`config.mk`:
```
export PLATFORM = asap7
export DESIGN_NAME = led_mux_n
export DESIGN_NICKNAME = d
export VERILOG_FILES = /design/src/rtl/led_mux_n.sv
export SDC_FILE = /design/constraint.sdc
export NUM_CORES = 1
export LEC_CHECK = 0
export BUFFER_PORTS_ARGS = -buffer_cell BUFx2_ASAP7_75t_R
export CAP_MARGIN = 20
export CORE_AREA = 1 1 12.2 15.2
export CORNER = TC
export CTS_BUF_LIST = BUFx4_ASAP7_75t_R BUFx8_ASAP7_75t_R
export DETAILED_ROUTE_END_ITERATION = 10
export DIE_AREA = 0 0 13.2 16.2
export HOLD_SLACK_MARGIN = 8.0
export PLACE_DENSITY = 0.79
export SLEW_MARGIN = 40
export SYNTH_ARGS = -nofsm -noshare
export SYNTH_HDL_FRONTEND = slang
export SYNTH_SLANG_ARGS = --single-unit
```
`constraint.sdc`:
```
# times in ps, capacitances in fF
create_clock -name clk -period 330 [get_ports clk]
set_input_delay 33 -clock clk [delete_from_list [all_inputs] [get_ports clk]]
set_output_delay 33 -clock clk [all_outputs]
set_load 5 [all_outputs]
```
`src/rtl/led_mux_n.sv`:
```
// Multiplexed seven-segment driver with a double-buffered digit memory and frame-aligned commit.
// Optional brightness control is compiled in with LED_MUX_DIM_EN (adds the bright input).
module led_mux_n #(
  parameter  int DIGITS         = 8,
  parameter  int DIV            = 1250,
  parameter  int GUARD          = 16,
  parameter  int SEG_ACTIVE_LOW = 1,
  parameter  int EN_ACTIVE_LOW  = 1,
  localparam int AW             = (DIGITS > 2) ? $clog2(DIGITS) : 1
) (
  input  logic              clk,
  input  logic              nrst,
  input  logic              wr_en,
  input  logic [AW-1:0]     wr_addr,
  input  logic [5:0]        wr_data,
  input  logic              commit,
`ifdef LED_MUX_DIM_EN
  input  logic [3:0]        bright,
`endif
  output logic              commit_pending,
  output logic              frame_start,
  output logic [7:0]        dataout,
  output logic [DIGITS-1:0] en
);

  localparam int CW = $clog2(DIV);
  localparam logic [5:0] BLANK = 6'b100000;

  function automatic logic [7:0] decode(input logic [5:0] d);
    logic [6:0] g;
    case (d[3:0])
      4'h0: g = 7'h3F;  4'h1: g = 7'h06;  4'h2: g = 7'h5B;  4'h3: g = 7'h4F;
      4'h4: g = 7'h66;  4'h5: g = 7'h6D;  4'h6: g = 7'h7D;  4'h7: g = 7'h07;
      4'h8: g = 7'h7F;  4'h9: g = 7'h6F;  4'hA: g = 7'h77;  4'hB: g = 7'h7C;
      4'hC: g = 7'h39;  4'hD: g = 7'h5E;  4'hE: g = 7'h79;  default: g = 7'h71;
    endcase
    return d[5] ? 8'h00 : {d[4], g};
  endfunction

  function automatic logic [7:0] seg_pol(input logic [7:0] s);
    return (SEG_ACTIVE_LOW != 0) ? ~s : s;
  endfunction

  function automatic logic [DIGITS-1:0] en_pol(input logic [DIGITS-1:0] e);
    return (EN_ACTIVE_LOW != 0) ? ~e : e;
  endfunction

  logic [CW-1:0]     cnt;
  logic [AW-1:0]     idx;
  logic [5:0]        staging [DIGITS];
  logic [5:0]        active  [DIGITS];
  logic              tick, wrap, copy;
  logic              lit_p0;
  logic [DIGITS-1:0] onehot_p0;
  logic [7:0]        seg_p0;

  assign tick = (cnt == CW'(DIV - 1));
  assign wrap = tick && (idx == AW'(DIGITS - 1));
  // A commit arriving on the wrap cycle itself is honoured immediately.
  assign copy = wrap && (commit_pending || commit);

`ifdef LED_MUX_DIM_EN
  logic [3:0] bright_q;
  logic [3:0] bright_eff;

  always_ff @(posedge clk or negedge nrst) begin
    if (!nrst)          bright_q <= 4'hF;
    else if (cnt == '0) bright_q <= bright;
  end

  assign bright_eff = (cnt == '0) ? bright : bright_q;

  always_comb begin
    lit_p0 = 1'b0;
    if (int'(cnt) >= GUARD)
      lit_p0 = ((int'(cnt) - GUARD) * 16) < ((DIV - GUARD) * (int'(bright_eff) + 1));
  end
`else
  assign lit_p0 = (int'(cnt) >= GUARD);
`endif

  assign onehot_p0 = {{(DIGITS-1){1'b0}}, 1'b1} << idx;
  assign seg_p0    = decode(active[idx]);

  // Scan prescaler and digit index.
  always_ff @(posedge clk or negedge nrst) begin
    if (!nrst) begin
      cnt <= '0;
      idx <= '0;
    end else begin
      cnt <= tick ? '0 : cnt + CW'(1);
      if (tick) idx <= (idx == AW'(DIGITS - 1)) ? '0 : idx + AW'(1);
    end
  end

  // Digit memories: the copy reads pre-write staging because both update on the same edge.
  always_ff @(posedge clk or negedge nrst) begin
    if (!nrst) begin
      for (int i = 0; i < DIGITS; i++) begin
        staging[i] <= BLANK;
        active[i]  <= BLANK;
      end
    end else begin
      if (wr_en && (32'(wr_addr) < DIGITS)) staging[wr_addr] <= wr_data;
      if (copy)
        for (int i = 0; i < DIGITS; i++) active[i] <= staging[i];
    end
  end

  always_ff @(posedge clk or negedge nrst) begin
    if (!nrst) begin
      commit_pending <= 1'b0;
      frame_start    <= 1'b0;
    end else begin
      frame_start <= wrap;
      if (wrap)        commit_pending <= 1'b0;
      else if (commit) commit_pending <= 1'b1;
    end
  end

  // Output stage: one cycle behind cnt/idx, polarity applied last.
  always_ff @(posedge clk or negedge nrst) begin
    if (!nrst) begin
      en      <= en_pol('0);
      dataout <= seg_pol(8'h00);
    end else begin
      en      <= en_pol(lit_p0 ? onehot_p0 : '0);
      dataout <= seg_pol(seg_p0);
    end
  end

endmodule

```
After elaboration in Yosys (flattened, before gate mapping)
Memories as Yosys holds them, arrays and structs flattened.
Index checks and enable logic that the tools add are counted.

storage, ports and cells
  bits in writable memories = 0
  bits in read-only memories = 112
  flip-flop bits (word level) = 128
  word-level logic and storage cells = 53
  output and inout bits = 18
  input port bits = 13
  memories = 1
  latch bits = 0

cells by class
  shift operators = 1
  equality and inequality tests = 2
  mux-type cells = 12
  multipliers = 0
  $add $sub $neg = 2
  bitwise gates (word level) = 4
  reductions and logical operators = 5
  divide/modulo/power cells = 0
  magnitude comparators = 4

memories
  name             words  width  rd ports  clocked after memory_dff  write ports  line  source
  (no name shown)  16     7      1         0                         0            31    case (d[3:0])

operator list
  kind                                                                 count
  bitwise mux 48 bit                                                   1
  binary-select mux 6 bit (select 3 bit)                               1
  demux 6 bit (select 3 bit)                                           1
  2-to-1 mux 6 bit                                                     3
  2-to-1 mux 8 bit                                                     2
  inverter 8 bit                                                       2
  adder 11 x 1 -> 11 bit (second input constant)                       1
  equality test 11 bit (second input constant)                         1
  greater-or-equal comparator 11 x 5 -> 1 bit (second input constant)  1
  2-to-1 mux 11 bit                                                    1
  greater-or-equal comparator 4 bit (second input constant)            2
  inverter 3 -> 4 bit                                                  2
  left shift 1 x 3 -> 8 bit (first input constant)                     1
  < comparator 4 x 1 -> 1 bit (second input constant)                  1
  adder 3 x 1 -> 3 bit (second input constant)                         1
  equality test 3 bit (second input constant)                          1
  logical AND 1 bit                                                    3
  2-to-1 mux 3 bit                                                     1
  2-to-1 mux 1 bit                                                     2
  nonzero test 2 bit                                                   1
  logical OR 1 bit                                                     1

Longest topological paths before layout
Gate-level depths: netlist of the first run.
An unclocked memory read counts as a cell.

  depth after elaboration = 7
  gate-level depth with buffers = 9
  mapped depth without buffers = 7

Worst setup path after synthesis of the first run
OpenSTA, ideal clock, no wires.

  path type = flip-flop to flip-flop
  from = register cnt[1]
  to = register active[43] (netlist bit)
  arrival = 302.9 ps
  cell stages (with the launch flop) = 9
  setup time = 24.1 ps
  path buffers = 1
  required time = 305.9 ps
  setup slack = 3.1 ps
  period minus slack after synthesis = 326.9 ps
  path through = DFFASRHQNx1 INVx1 OR4x1 OR3x2 OR4x2 AO21x2 BUFx6f AND2x2 AOI21x1

on the way
  cells in the longest elaborated chain, start to end = 3

ends and longest elaborated chain
  element                        line  source
  start, declared                48    logic [CW-1:0] cnt;
  start signal, assigned         91    cnt <= tick ? '0 : cnt + CW'(1);
  equality test 11 bit           57    assign tick = (cnt == CW'(DIV - 1));
  logical AND 1 bit              58    assign wrap = tick && (idx == AW'(DIGITS - 1));
  logical AND 1 bit              60    assign copy = wrap && (commit_pending || commit);
  end signal, assigned by index  101   active[i] <= BLANK;
  end, declared                  51    logic [5:0] active [DIGITS];

No other way between the ends.
A chain may end at the register's enable or synchronous reset.

Worst setup path after layout of the first run
Same ends and word-level chain as after synthesis.

==> run metrics, run 1 <==
run status finished, final reports clean; warnings from Yosys 1; Crit path buffers/inverters 2; M4 Routed Length 130 µm; shortest period the worst path allows 322 ps; arithmetic-cell share of the synthesized area counting full adders, half adders and majority gates 0.149%; Fmax achieved 3100 MHz; ordered cell list for the critical path INVx1 -> OR4x1 -> OR3x2 -> OR4x2 -> AO21x2 -> BUFx3 -> AND2x2 -> AOI21x1; Top-Level Pins 31; initial drt markers 127; Core Region 156 µm²; vertical extent of the die 16.2 µm; number of H-tree levels 4; reg-to-reg startpoint cnt[1]; post-placement cell count 814; WL final 1610 µm; worst IR drop on VDD 4250 µV; main combinational cell family by area after synthesis simple AND/OR/NAND/NOR gates; power after layout 944 µW; number of diodes added for antenna fixing 0; total number of nets in the final design 770; Final Hold Fails 0; via count of the first global-routing pass 5,274; basic-gate share of the synthesized area counting and, or, nand and nor cells 20.1%; Port Buf Inserts 30; residual DRC count 0; DR WL/cell 1.84 µm; ys flop type DFFASRHQNx1_ASAP7_75t_R; setup slack of the worst register-to-register path 8 ps; WL M3 910 µm; post-detailed-placement half-perimeter wirelength 1140 µm; pin count of the biggest net entering global routing 59; clock tree buffer depth 2; CP Launch Type register; M2 wire length 542 µm; area used by sequential logic in the layout 48.5 µm²; post-detailed-route via-to-cell ratio 6.44; share of the clock period used by the worst path 97.7%; Crit Path Class reg -> reg; critical path data required time 386 ps; TritonCTS clock tree done; start point of the worst hold path commit; Worst Hold Depth 4; area of the multi-input gates 35.1 µm²; synthesized flop and latch total 128; fraction of synthesized cell area in xor and xnor cells 2.01%; leakage power summed over all cells 90.6 nW; count of vias placed by the detailed router 5,631; arrival time worst endpoint 379 ps; max_slew headroom 58.7%; remaining antenna violation count 0; CTS Buf Count 17; max-slew violation count 0; peak fanout along the critical path 10; Critical Path Sink Type register; post-synthesis compound-gate area fraction 17.7%; delay of the slowest cell on the worst path 60 ps; overflow left after global routing 0; commonest cells after routing, fill and taps aside 128 x DFFASRHQNx1_ASAP7_75t_R, 128 x TIEHIx1_ASAP7_75t_R, 60 x AND2x2_ASAP7_75t_R, 49 x BUFx2_ASAP7_75t_R, 48 x AO21x1_ASAP7_75t_R; Sink Count 128; mean area per synthesized cell 0.162 µm²; distinct cell type count of the synthesized netlist 36; share of post-route cells with drive strength above 1 33.1%; Synth-to-Final Area Change 21.9%; DR pass1 iterations 3; Max stage delay cell, worst path DFFASRHQNx1_ASAP7_75t_R; Hold Crit Endpoint commit_pending; sequential area share after synthesis 55.3%; class of the tightest hold or removal check in -> reg; wire length of the first global-routing pass 2590 µm; clock-pin slew of the registers on the worst-case setup and hold paths 15 ps; post-synthesis cell area 87.8 µm²; Tightest Pin Transition 132 ps; power per cell area 8820 nW/µm²; number of fill cells in the layout 734; cell family with the largest share of critical-path delay simple AND/OR/NAND/NOR gates; ys async rst share 100%; clock latency of the later-clocked register in the worst-skew pair 77 ps; # rows 52; global-route total usage across every layer 9.37%; root buf cell BUFx4_ASAP7_75t_R; final setup violation count 0; final standard cell utilization of the core 68.5%; routability-driven placement congestion ratio 0.539; post-layout instance count excluding filler cells 874; Initial Utilization 56.2%; full die area 214 µm²; max_cap viols 0; Fin Clk Skew 5.41 ps; setup repair after global routing missed its margin true; number of cells produced by synthesis 543; capture point of the worst reg-to-reg path active[43]; floorplan die width 13.2 µm; count of cells along the worst register-to-register path 8
==> metal layers <==
| layer | global-route usage (%) | part of all wire (%) | up-vias |
|---|---|---|---|
| M4 | 2.23 | 8.1 | 27 |
| M7 | 0 | 0 | - |
| M5 | 2.05 | 1.7 | 0 |
| M6 | 0 | 0 | 0 |
| M3 | 21.4 | 57 | 304 |
| M1 | - | - | 2112 |
| M2 | 19.7 | 34 | 3188 |
==> Yosys cell counts (3+ instances only) <==
library cell	instances	share of area, %
AND2x2_ASAP7_75t_R	60	6.0
AND2x4_ASAP7_75t_R	7	1.2
AND3x1_ASAP7_75t_R	4	0.40
AND4x1_ASAP7_75t_R	11	1.3
AO21x1_ASAP7_75t_R	48	4.8
AO221x1_ASAP7_75t_R	4	0.66
AOI21x1_ASAP7_75t_R	43	5.7
BUFx2_ASAP7_75t_R	15	1.2
BUFx3_ASAP7_75t_R	7	0.70
BUFx6f_ASAP7_75t_R	5	0.83
DFFASRHQNx1_ASAP7_75t_R	128	55
INVx1_ASAP7_75t_R	37	1.8
NAND2x1_ASAP7_75t_R	36	3.6
NOR2x1_ASAP7_75t_R	39	3.9
OA211x2_ASAP7_75t_R	7	0.93
OA21x2_ASAP7_75t_R	28	3.3
OAI21x1_ASAP7_75t_R	3	0.40
OR3x1_ASAP7_75t_R	25	2.5
OR4x1_ASAP7_75t_R	3	0.35
XNOR2x2_ASAP7_75t_R	6	1.1
XOR2x2_ASAP7_75t_R	5	0.91
==> state kept, by name (all words and copies together), names as in the netlist <==
signal,cells
en,8
commit_pending,1
cnt,11
frame_start,1
idx,3
staging,48
active,48
dataout,8
==> logic make-up after synthesis <==
group,after synthesis
XOR/XNOR,11
AND/OR/NAND/NOR,192
AO/OA/AOI/OAI,144
adder cells (fa/ha/maj),1
flip-flops,128
other,1
buffers and inverters,66
==> where the power goes <==
part / internal [mW] / total (mW) / switching, mW
Sequential: 0.429 / 0.462 / 0.0339
Combinational: 0.0497 / 0.0992 / 0.0494
Clock: 0.210 / 0.383 / 0.173
Total: 0.688 / 0.944 / 0.256
==> layout make-up <==
type                       instances  area share (%)
tap                              104            2.83
sequential                       128            45.3
clock buffer                      21            3.23
clock inverter                    11           0.722
timing repair buffer              95            8.20
tie                              128            5.23
inverter                          39            1.65
multi-input combinational        348            32.8
==> per-stage QoR <==
step | TNS (ps) | worst slack [ps] | instance area (µm²) | hold slack, ps
floorplan | 0 | 3.07 | 93.3 | 6.33
global placement | 0 | 1.28 | 100 | 59.2
detailed placement | -11.9 | -7.80 | 100 | 59.7
CTS | 0 | 3.80 | 106 | 8.30
global route | -0.0528 | -0.0528 | 107 | 12.9
finish | 0 | 7.57 | 107 | 16.2
==> what timing repair did <==
item / 4_1_cts / 5_1_grt
pin swaps: 0 / 1
hold endpoints to repair: 77 / 12
cloned: 0 / 1
setup buffers: 5 / 1
hold buffers: 17 / 2
resized for setup: 3 / 1
endpoints found under the setup margin: 3 / 26
==> how the worst max path moves through the flow <==
stage | startpoint | endpoint | slack (ps) | depth (start not counted)
3_3_place_gp | idx[1] | dataout[5] | 1 | 8
3_5_place_dp | idx[1] | dataout[5] | -8 | 8
2_1_floorplan | cnt[1] | active[43] | 3 | 8
5_1_grt | cnt[1] | active[14] | -0.05 | 8
6_report | cnt[1] | active[43] | 8 | 8
4_1_cts | idx[1] | dataout[0] | 4 | 8
==> worst register-to-register path, stage delays in order (launching register included) <==
cell	delay, ps
DFFASRHQNx1_ASAP7_75t_R	60
INVx1_ASAP7_75t_R	11
OR4x1_ASAP7_75t_R	41
OR3x2_ASAP7_75t_R	39
OR4x2_ASAP7_75t_R	49
AO21x2_ASAP7_75t_R	33
BUFx3_ASAP7_75t_R	30
AND2x2_ASAP7_75t_R	27
AOI21x1_ASAP7_75t_R	12
Power figures use the tool's default switching activity.
==> run 2: changes to the inputs <==
Settings changed: RECOVER_POWER set to 25.
==> run metrics, run 2 (synthesis gave the netlist of run 1 again) <==
Crit path buffers/inverters 2 (unchanged); commonest cells after routing, fill and taps aside 128 x DFFASRHQNx1_ASAP7_75t_R, 128 x TIEHIx1_ASAP7_75t_R, 60 x AND2x2_ASAP7_75t_R, 52 x BUFx2_ASAP7_75t_R, 48 x AO21x1_ASAP7_75t_R; # rows 52 (unchanged); share of post-route cells with drive strength above 1 33.1% (unchanged); remaining antenna violation count 0 (unchanged); Tightest Pin Transition 158 ps (+25.8 ps); Stages on worst setup path 8 (unchanged); routability-driven placement congestion ratio 0.539 (unchanged); global-route total usage across every layer 9.37% (unchanged); delay of the slowest cell on the worst path 60 ps (about the same); cell family with the largest share of critical-path delay simple AND/OR/NAND/NOR gates; overflow left after global routing 0 (unchanged); Final Hold Fails 0 (unchanged); clock latency of the later-clocked register in the worst-skew pair 77 ps (about the same); clock tree buffer depth 2 (unchanged); leakage power summed over all cells 90.0 nW (-0.68%); Fin Clk Skew 5.41 ps (unchanged); Critical Path Sink Type register; post-detailed-placement half-perimeter wirelength 1140 µm (unchanged); root buf cell BUFx4_ASAP7_75t_R; critical path data required time 386 ps (about the same); TritonCTS clock tree done; post-route cell area 107 µm² (-0.31%); final setup violation count 0 (unchanged); Synth-to-Final Area Change 21.6%; CP Launch Type register; pin count of the biggest net entering global routing 59 (unchanged); largest registers active x48, staging x48, cnt x11; count of vias placed by the detailed router 5,639 (+0.14%); shortest period the worst path allows 322 ps (+0.00530 ps); total cell area at the placement stage 100 µm² (unchanged); initial drt markers 123 (-3.1%); Sink Count 128 (unchanged); final standard cell utilization of the core 68.3% (-0.21 points); Core Region 156 µm² (unchanged); DR pass1 iterations 3 (unchanged); DR WL/cell 1.84 µm (about the same); Hold WS 16.2 ps (-0.0105 ps); Worst Hold Depth 4 (unchanged); M4 Routed Length 128 µm (-1.5%); full die area 214 µm² (unchanged); peak fanout along the critical path 10 (unchanged); Max stage delay cell, worst path DFFASRHQNx1_ASAP7_75t_R; max_cap viols 0 (unchanged); max-slew violation count 0 (unchanged); ordered cell list for the critical path INVx1 -> OR4x1 -> OR3x2 -> OR4x2 -> AO21x2 -> BUFx3 -> AND2x2 -> AOI21x1; Top-Level Pins 31 (unchanged); post-detailed-route via-to-cell ratio 6.45 (+0.14%); share of the clock period used by the worst path 97.7% (about the same); max_slew headroom 50.7% (-8.1 points); Crit Path Class reg -> reg; top routing layer in use M5; total number of nets in the final design 770 (unchanged); number of fill cells in the layout 740 (+0.82%); worst IR drop on VDD 4250 µV (about the same); power after layout 943 µW (-0.14%); vertical extent of the die 16.2 µm (unchanged); number of H-tree levels 4 (unchanged); WL final 1610 µm (about the same); via count of the first global-routing pass 5,274 (unchanged); setup repair after global routing missed its margin true; count of cells along the worst register-to-register path 8 (unchanged); class of the tightest hold or removal check in -> reg; residual DRC count 0 (unchanged); Fin Setup TNS 0 ps (unchanged); Port Buf Inserts 30 (unchanged); number of diodes added for antenna fixing 0 (unchanged); Initial Utilization 56.2% (unchanged); floorplan die width 13.2 µm (unchanged); power per cell area 8840 nW/µm² (+0.17%); arrival time worst endpoint 379 ps (about the same); clock-pin slew of the registers on the worst-case setup and hold paths 15 ps (about the same); CTS Buf Count 17 (unchanged); M2 wire length 543 µm (+0.18%); WL M3 911 µm (+0.11%); Fmax achieved 3100 MHz (about the same); wire length of the first global-routing pass 2590 µm (unchanged); run status finished, final reports clean
## run 2: area by class of cell
class                      instances  area (µm²)  share of cell area (%)
sequential                       128        48.5                    45.5
multi-input combinational        348        35.1                    32.9
timing repair buffer              95        8.44                    7.91
tie                              128        5.60                    5.25
clock buffer                      21        3.46                    3.24
tap                              104        3.03                    2.84
inverter                          39        1.76                    1.65
clock inverter                    11       0.773                   0.724
## run 2: path summary, 6_finish.rpt
kind                              from        endpoint  slack [ps]
max                             cnt[1]      active[43]           8
min                             commit  commit_pending          16
max reg2reg                     cnt[1]      active[43]           8
min reg2reg                staging[38]      active[38]          56
max in group asynchronous         nrst       active[8]         127
min in group asynchronous         nrst      active[31]          22
## run 2: where the power goes
group,switching [mW],internal (mW)
clock network,0.173,0.210
logic,0.0492,0.0485
registers,0.0339,0.429
total,0.256,0.687
## run 2: what timing repair did
action,CTS,global route
pin swaps,0,1
gates cloned,0,1
resized for setup,3,1
setup buffers,5,1
endpoints found under the hold margin,77,12
hold buffers,17,2
setup endpoints to repair,3,26
## run 2: routing by layer
metal  track usage (%)  up-vias
M5                2.05        0
M4                2.23       27
M3                21.4      302
M7                   0        -
M6                   0        0
M2                19.7     3198
M1                   -     2112
## run 2: through the flow
stage	setup slack, ps	cells
final	7.56	874
after global routing	-0.0528	874
after CTS	3.80	868
after detailed placement	-7.80	814
after global placement	1.28	814
after floorplan	3.07	670
## run 2: worst reg2reg max path: cells and delay by family, from the launching register on
family,cells,stage delay (ps)
AOI/OAI and AO/OA,2,45
buffers and inverters,2,42
DFF,1,60
and+or+nand+nor,4,156
==> run 3: changes to the inputs <==
Settings changed: ABC_AREA set to 1, CORE_AREA 1 1 12.2 15.2 to 1 1 12.7 15.8, DIE_AREA 0 0 13.2 16.2 to 0 0 13.7 16.8, PLACE_DENSITY 0.79 to 0.78.
==> run metrics, run 3 <==
distinct cell type count of the synthesized netlist 36 (unchanged); run status finished, final reports clean; sequential cell fraction of total power 47.6% (-1.5 points); Critical Path Sink Type register; Final Hold Fails 0 (unchanged); Initial Utilization 55.7% (-0.51 points); clock group share of total power 42.3% (+1.7 points); sequential area share after synthesis 51.2% (-4.0 points); count of cells along the worst register-to-register path 11 (+3); net switching fraction of the power 28.6% (+1.5 points); power per cell area 8520 nW/µm² (-3.6%); overflow left after global routing 0 (unchanged); DR WL/cell 1.89 µm (+2.3%); # rows 54 (+3.8%); Hold WS 13.0 ps (-3.21 ps); commonest cells after routing, fill and taps aside 128 x DFFASRHQNx1_ASAP7_75t_R, 128 x TIEHIx1_ASAP7_75t_R, 74 x OAI21x1_ASAP7_75t_R, 66 x AO21x1_ASAP7_75t_R, 63 x NAND2x1_ASAP7_75t_R; residual DRC count 0 (unchanged); leakage power summed over all cells 88.3 nW (-1.9%); clock-pin slew of the registers on the worst-case setup and hold paths 17 ps (+2 ps); leading area contributor after synthesis DFFASRHQNx1_ASAP7_75t_R; relative contribution of combinational cells to total power 10.1% (-0.3 points); M4 Routed Length 123 µm (-3.9%); warnings from Yosys 1 (unchanged); number of H-tree levels 4 (unchanged); remaining antenna violation count 0 (unchanged); global-route total usage across every layer 9.69% (+0.32 points); reg-to-reg startpoint idx[0]; post-synthesis cell area 94.7 µm² (+7.9%); floorplan die width 13.7 µm (+3.8%); share of the clock period used by the worst path 96.0% (-1.7 points); peak fanout along the critical path 10 (unchanged); vertical extent of the die 16.8 µm (+3.7%); setup slack of the worst register-to-register path 13 ps (+6 ps); Sink Count 128 (unchanged); CTS Buf Count 17 (unchanged); class of the tightest hold or removal check in -> reg; mean area per synthesized cell 0.153 µm² (-5.2%); DR pass1 iterations 4 (+1); Worst Hold Depth 4 (unchanged); root buf cell BUFx4_ASAP7_75t_R; library cell with the highest instance count after synthesis DFFASRHQNx1_ASAP7_75t_R; number of diodes added for antenna fixing 0 (unchanged); Synth-to-Final Area Change 17.1%; ys async rst share 100% (unchanged); arrival time worst endpoint 375 ps (-4 ps); max_cap viols 0 (unchanged); Port Buf Inserts 30 (unchanged); shortest period the worst path allows 317 ps (-5.57 ps); WL final 1750 µm (+8.3%); largest cells by area after synthesis DFFASRHQNx1_ASAP7_75t_R 51%, OAI21x1_ASAP7_75t_R 9.1%, NAND2x1_ASAP7_75t_R 6.2%, AO21x1_ASAP7_75t_R 6.1%, NOR2x1_ASAP7_75t_R 5.4%; Top-Level Pins 31 (unchanged); TritonCTS clock tree done; leading cell types by count after synthesis 128 x DFFASRHQNx1_ASAP7_75t_R, 74 x OAI21x1_ASAP7_75t_R, 67 x NAND2x1_ASAP7_75t_R; worst IR drop on VDD 2820 µV (-34%); fraction of post-synthesis cell area in the top cell type by area 51.2% (-4.0 points); post-detailed-route via-to-cell ratio 6.51 (+0.92%); via count of the first global-routing pass 5,637 (+6.9%); number of fill cells in the layout 865 (+17%); count of vias placed by the detailed router 6,023 (+6.8%); CP Launch Type register; largest registers active x48, staging x48, cnt x11; clock latency of the later-clocked register in the worst-skew pair 83 ps (+5 ps); final setup violation count 0 (unchanged); destination of the critical timing path dataout[1]; routability-driven placement congestion ratio 0.540 (+0.13%); synthesized flop and latch total 128 (unchanged); full die area 230 µm² (+7.6%); wire length of the first global-routing pass 2870 µm (+11%); Fmax achieved 3160 MHz (+1.8%); Tightest Pin Transition 208 ps (+49.8 ps); power after layout 945 µW (+0.24%); Core Region 170 µm² (+8.9%); max_slew headroom 35.1% (-16 points); M2 wire length 620 µm (+14%); pin count of the biggest net entering global routing 61 (+3.4%); Crit Path Class reg -> reg; post-detailed-placement half-perimeter wirelength 1230 µm (+7.2%); clock tree buffer depth 2 (unchanged); share of post-route cells with drive strength above 1 21.9% (-11 points); startpoint of the most critical setup path idx[0]; total number of nets in the final design 817 (+6.1%); capture point of the worst reg-to-reg path dataout[1]; number of cells produced by synthesis 618 (+14%); initial drt markers 115 (-6.5%); critical path data required time 388 ps (+2 ps); internal power of the cells 674 µW (-1.9%); Net Switching 271 µW (+5.9%); max-slew violation count 0 (unchanged); Fin Clk Skew 9.13 ps (+3.72 ps); WL M3 975 µm (+7.0%); ys flop type DFFASRHQNx1_ASAP7_75t_R
run 3: cell count changes after synthesis, sizes merged, moves of 9 or more:
| cell | before | now |
|---|---|---|
| OAI21 | 3 | 74 |
| AND4 | 11 | 2 |
| NOR2 | 39 | 69 |
| OR3 | 26 | 14 |
| INV | 39 | 68 |
| AO21 | 49 | 66 |
| AOI21 | 43 | 20 |
| NAND2 | 36 | 74 |
| AND2 | 67 | 4 |
run 3: power by group through the flow:
stage               Combinational [mW]  Clock [mW]  Sequential [mW]
floorplan                       0.0718           0            0.454
global placement                0.0902           0            0.458
detailed placement              0.0915           0            0.458
CTS                             0.0957       0.403            0.449
global route                     0.101       0.418            0.451
finish                          0.0957       0.400            0.450
run 3: kinds of logic after synthesis:
kind of cell | count (synthesis) | synth area share [%]
xor+xnor | 8 | 1.37
compound gates | 202 | 22.7
other cells | 1 | 0.0462
buf+inv | 99 | 6.50
flops | 128 | 51.2
simple gates | 179 | 18.0
fa+ha+maj | 1 | 0.139
run 3: routing by layer:
layer  vias up  track usage (%)  part of all wire [%]
M1        2263                -                     -
M2        3429             21.2                    36
M3         304             21.1                    56
M4          27             2.51                   7.0
M5           0             2.43                   1.4
M6           0                0                     0
M7           -                0                     0
run 3: area by class of cell:
type	count	area (µm²)	share of cell area, %
Clock buffer	20	3.35	3.02
Clock inverter	12	1.04	0.933
Inverter	68	3.11	2.80
Multi-Input combinational cell	390	40.2	36.3
Sequential cell	128	48.5	43.7
Tap cell	108	3.15	2.84
Tie cell	128	5.60	5.05
Timing Repair Buffer	71	5.93	5.35
run 3: what timing repair did:
action | 4_1_cts | 5_1_grt
hold endpoints to repair | 70 | 6
resized for setup | 0 | 7
hold buffers | 17 | 1
setup endpoints to repair | 0 | 12
setup buffers | 0 | 7
run 3: how the worst min path moves through the flow:
stage | startpoint | end | slack (ps)
after floorplan | nrst | active[11] | 6
after global placement | nrst | active[44] | 49
after detailed placement | nrst | active[44] | 49
after CTS | commit | commit_pending | 10
after global routing | commit | commit_pending | 9
final | commit | commit_pending | 13
run 3: critical path, cell delays in order, from the launching register on:
cell and delay (ps):
DFFASRHQNx1_ASAP7_75t_R 69, BUFx6f_ASAP7_75t_R 29, BUFx3_ASAP7_75t_R 26, NOR2x2_ASAP7_75t_R 13, OAI21x1_ASAP7_75t_R 12, AOI21x1_ASAP7_75t_R 19, NOR2x2_ASAP7_75t_R 34, NAND2x2_ASAP7_75t_R 32
NOR2x2_ASAP7_75t_R 17, INVx2_ASAP7_75t_R 11, AOI21x1_ASAP7_75t_R 13, NAND2x2_ASAP7_75t_R 12
run 3: metrics by stage:
step / utilization [%] / TNS [ps] / instance area, µm² / instances / setup slack (ps)
after floorplan: - / 0 / 100 / 745 / 41.8
after global placement: 61.4 / 0 / 104 / 868 / 19.8
after detailed placement: 61.4 / 0 / 104 / 868 / 9.29
after CTS: 64.7 / 0 / 110 / 917 / 7.52
after global routing: 65.2 / -0.696 / 111 / 925 / -0.696
final: 65.2 / 0 / 111 / 925 / 13.1
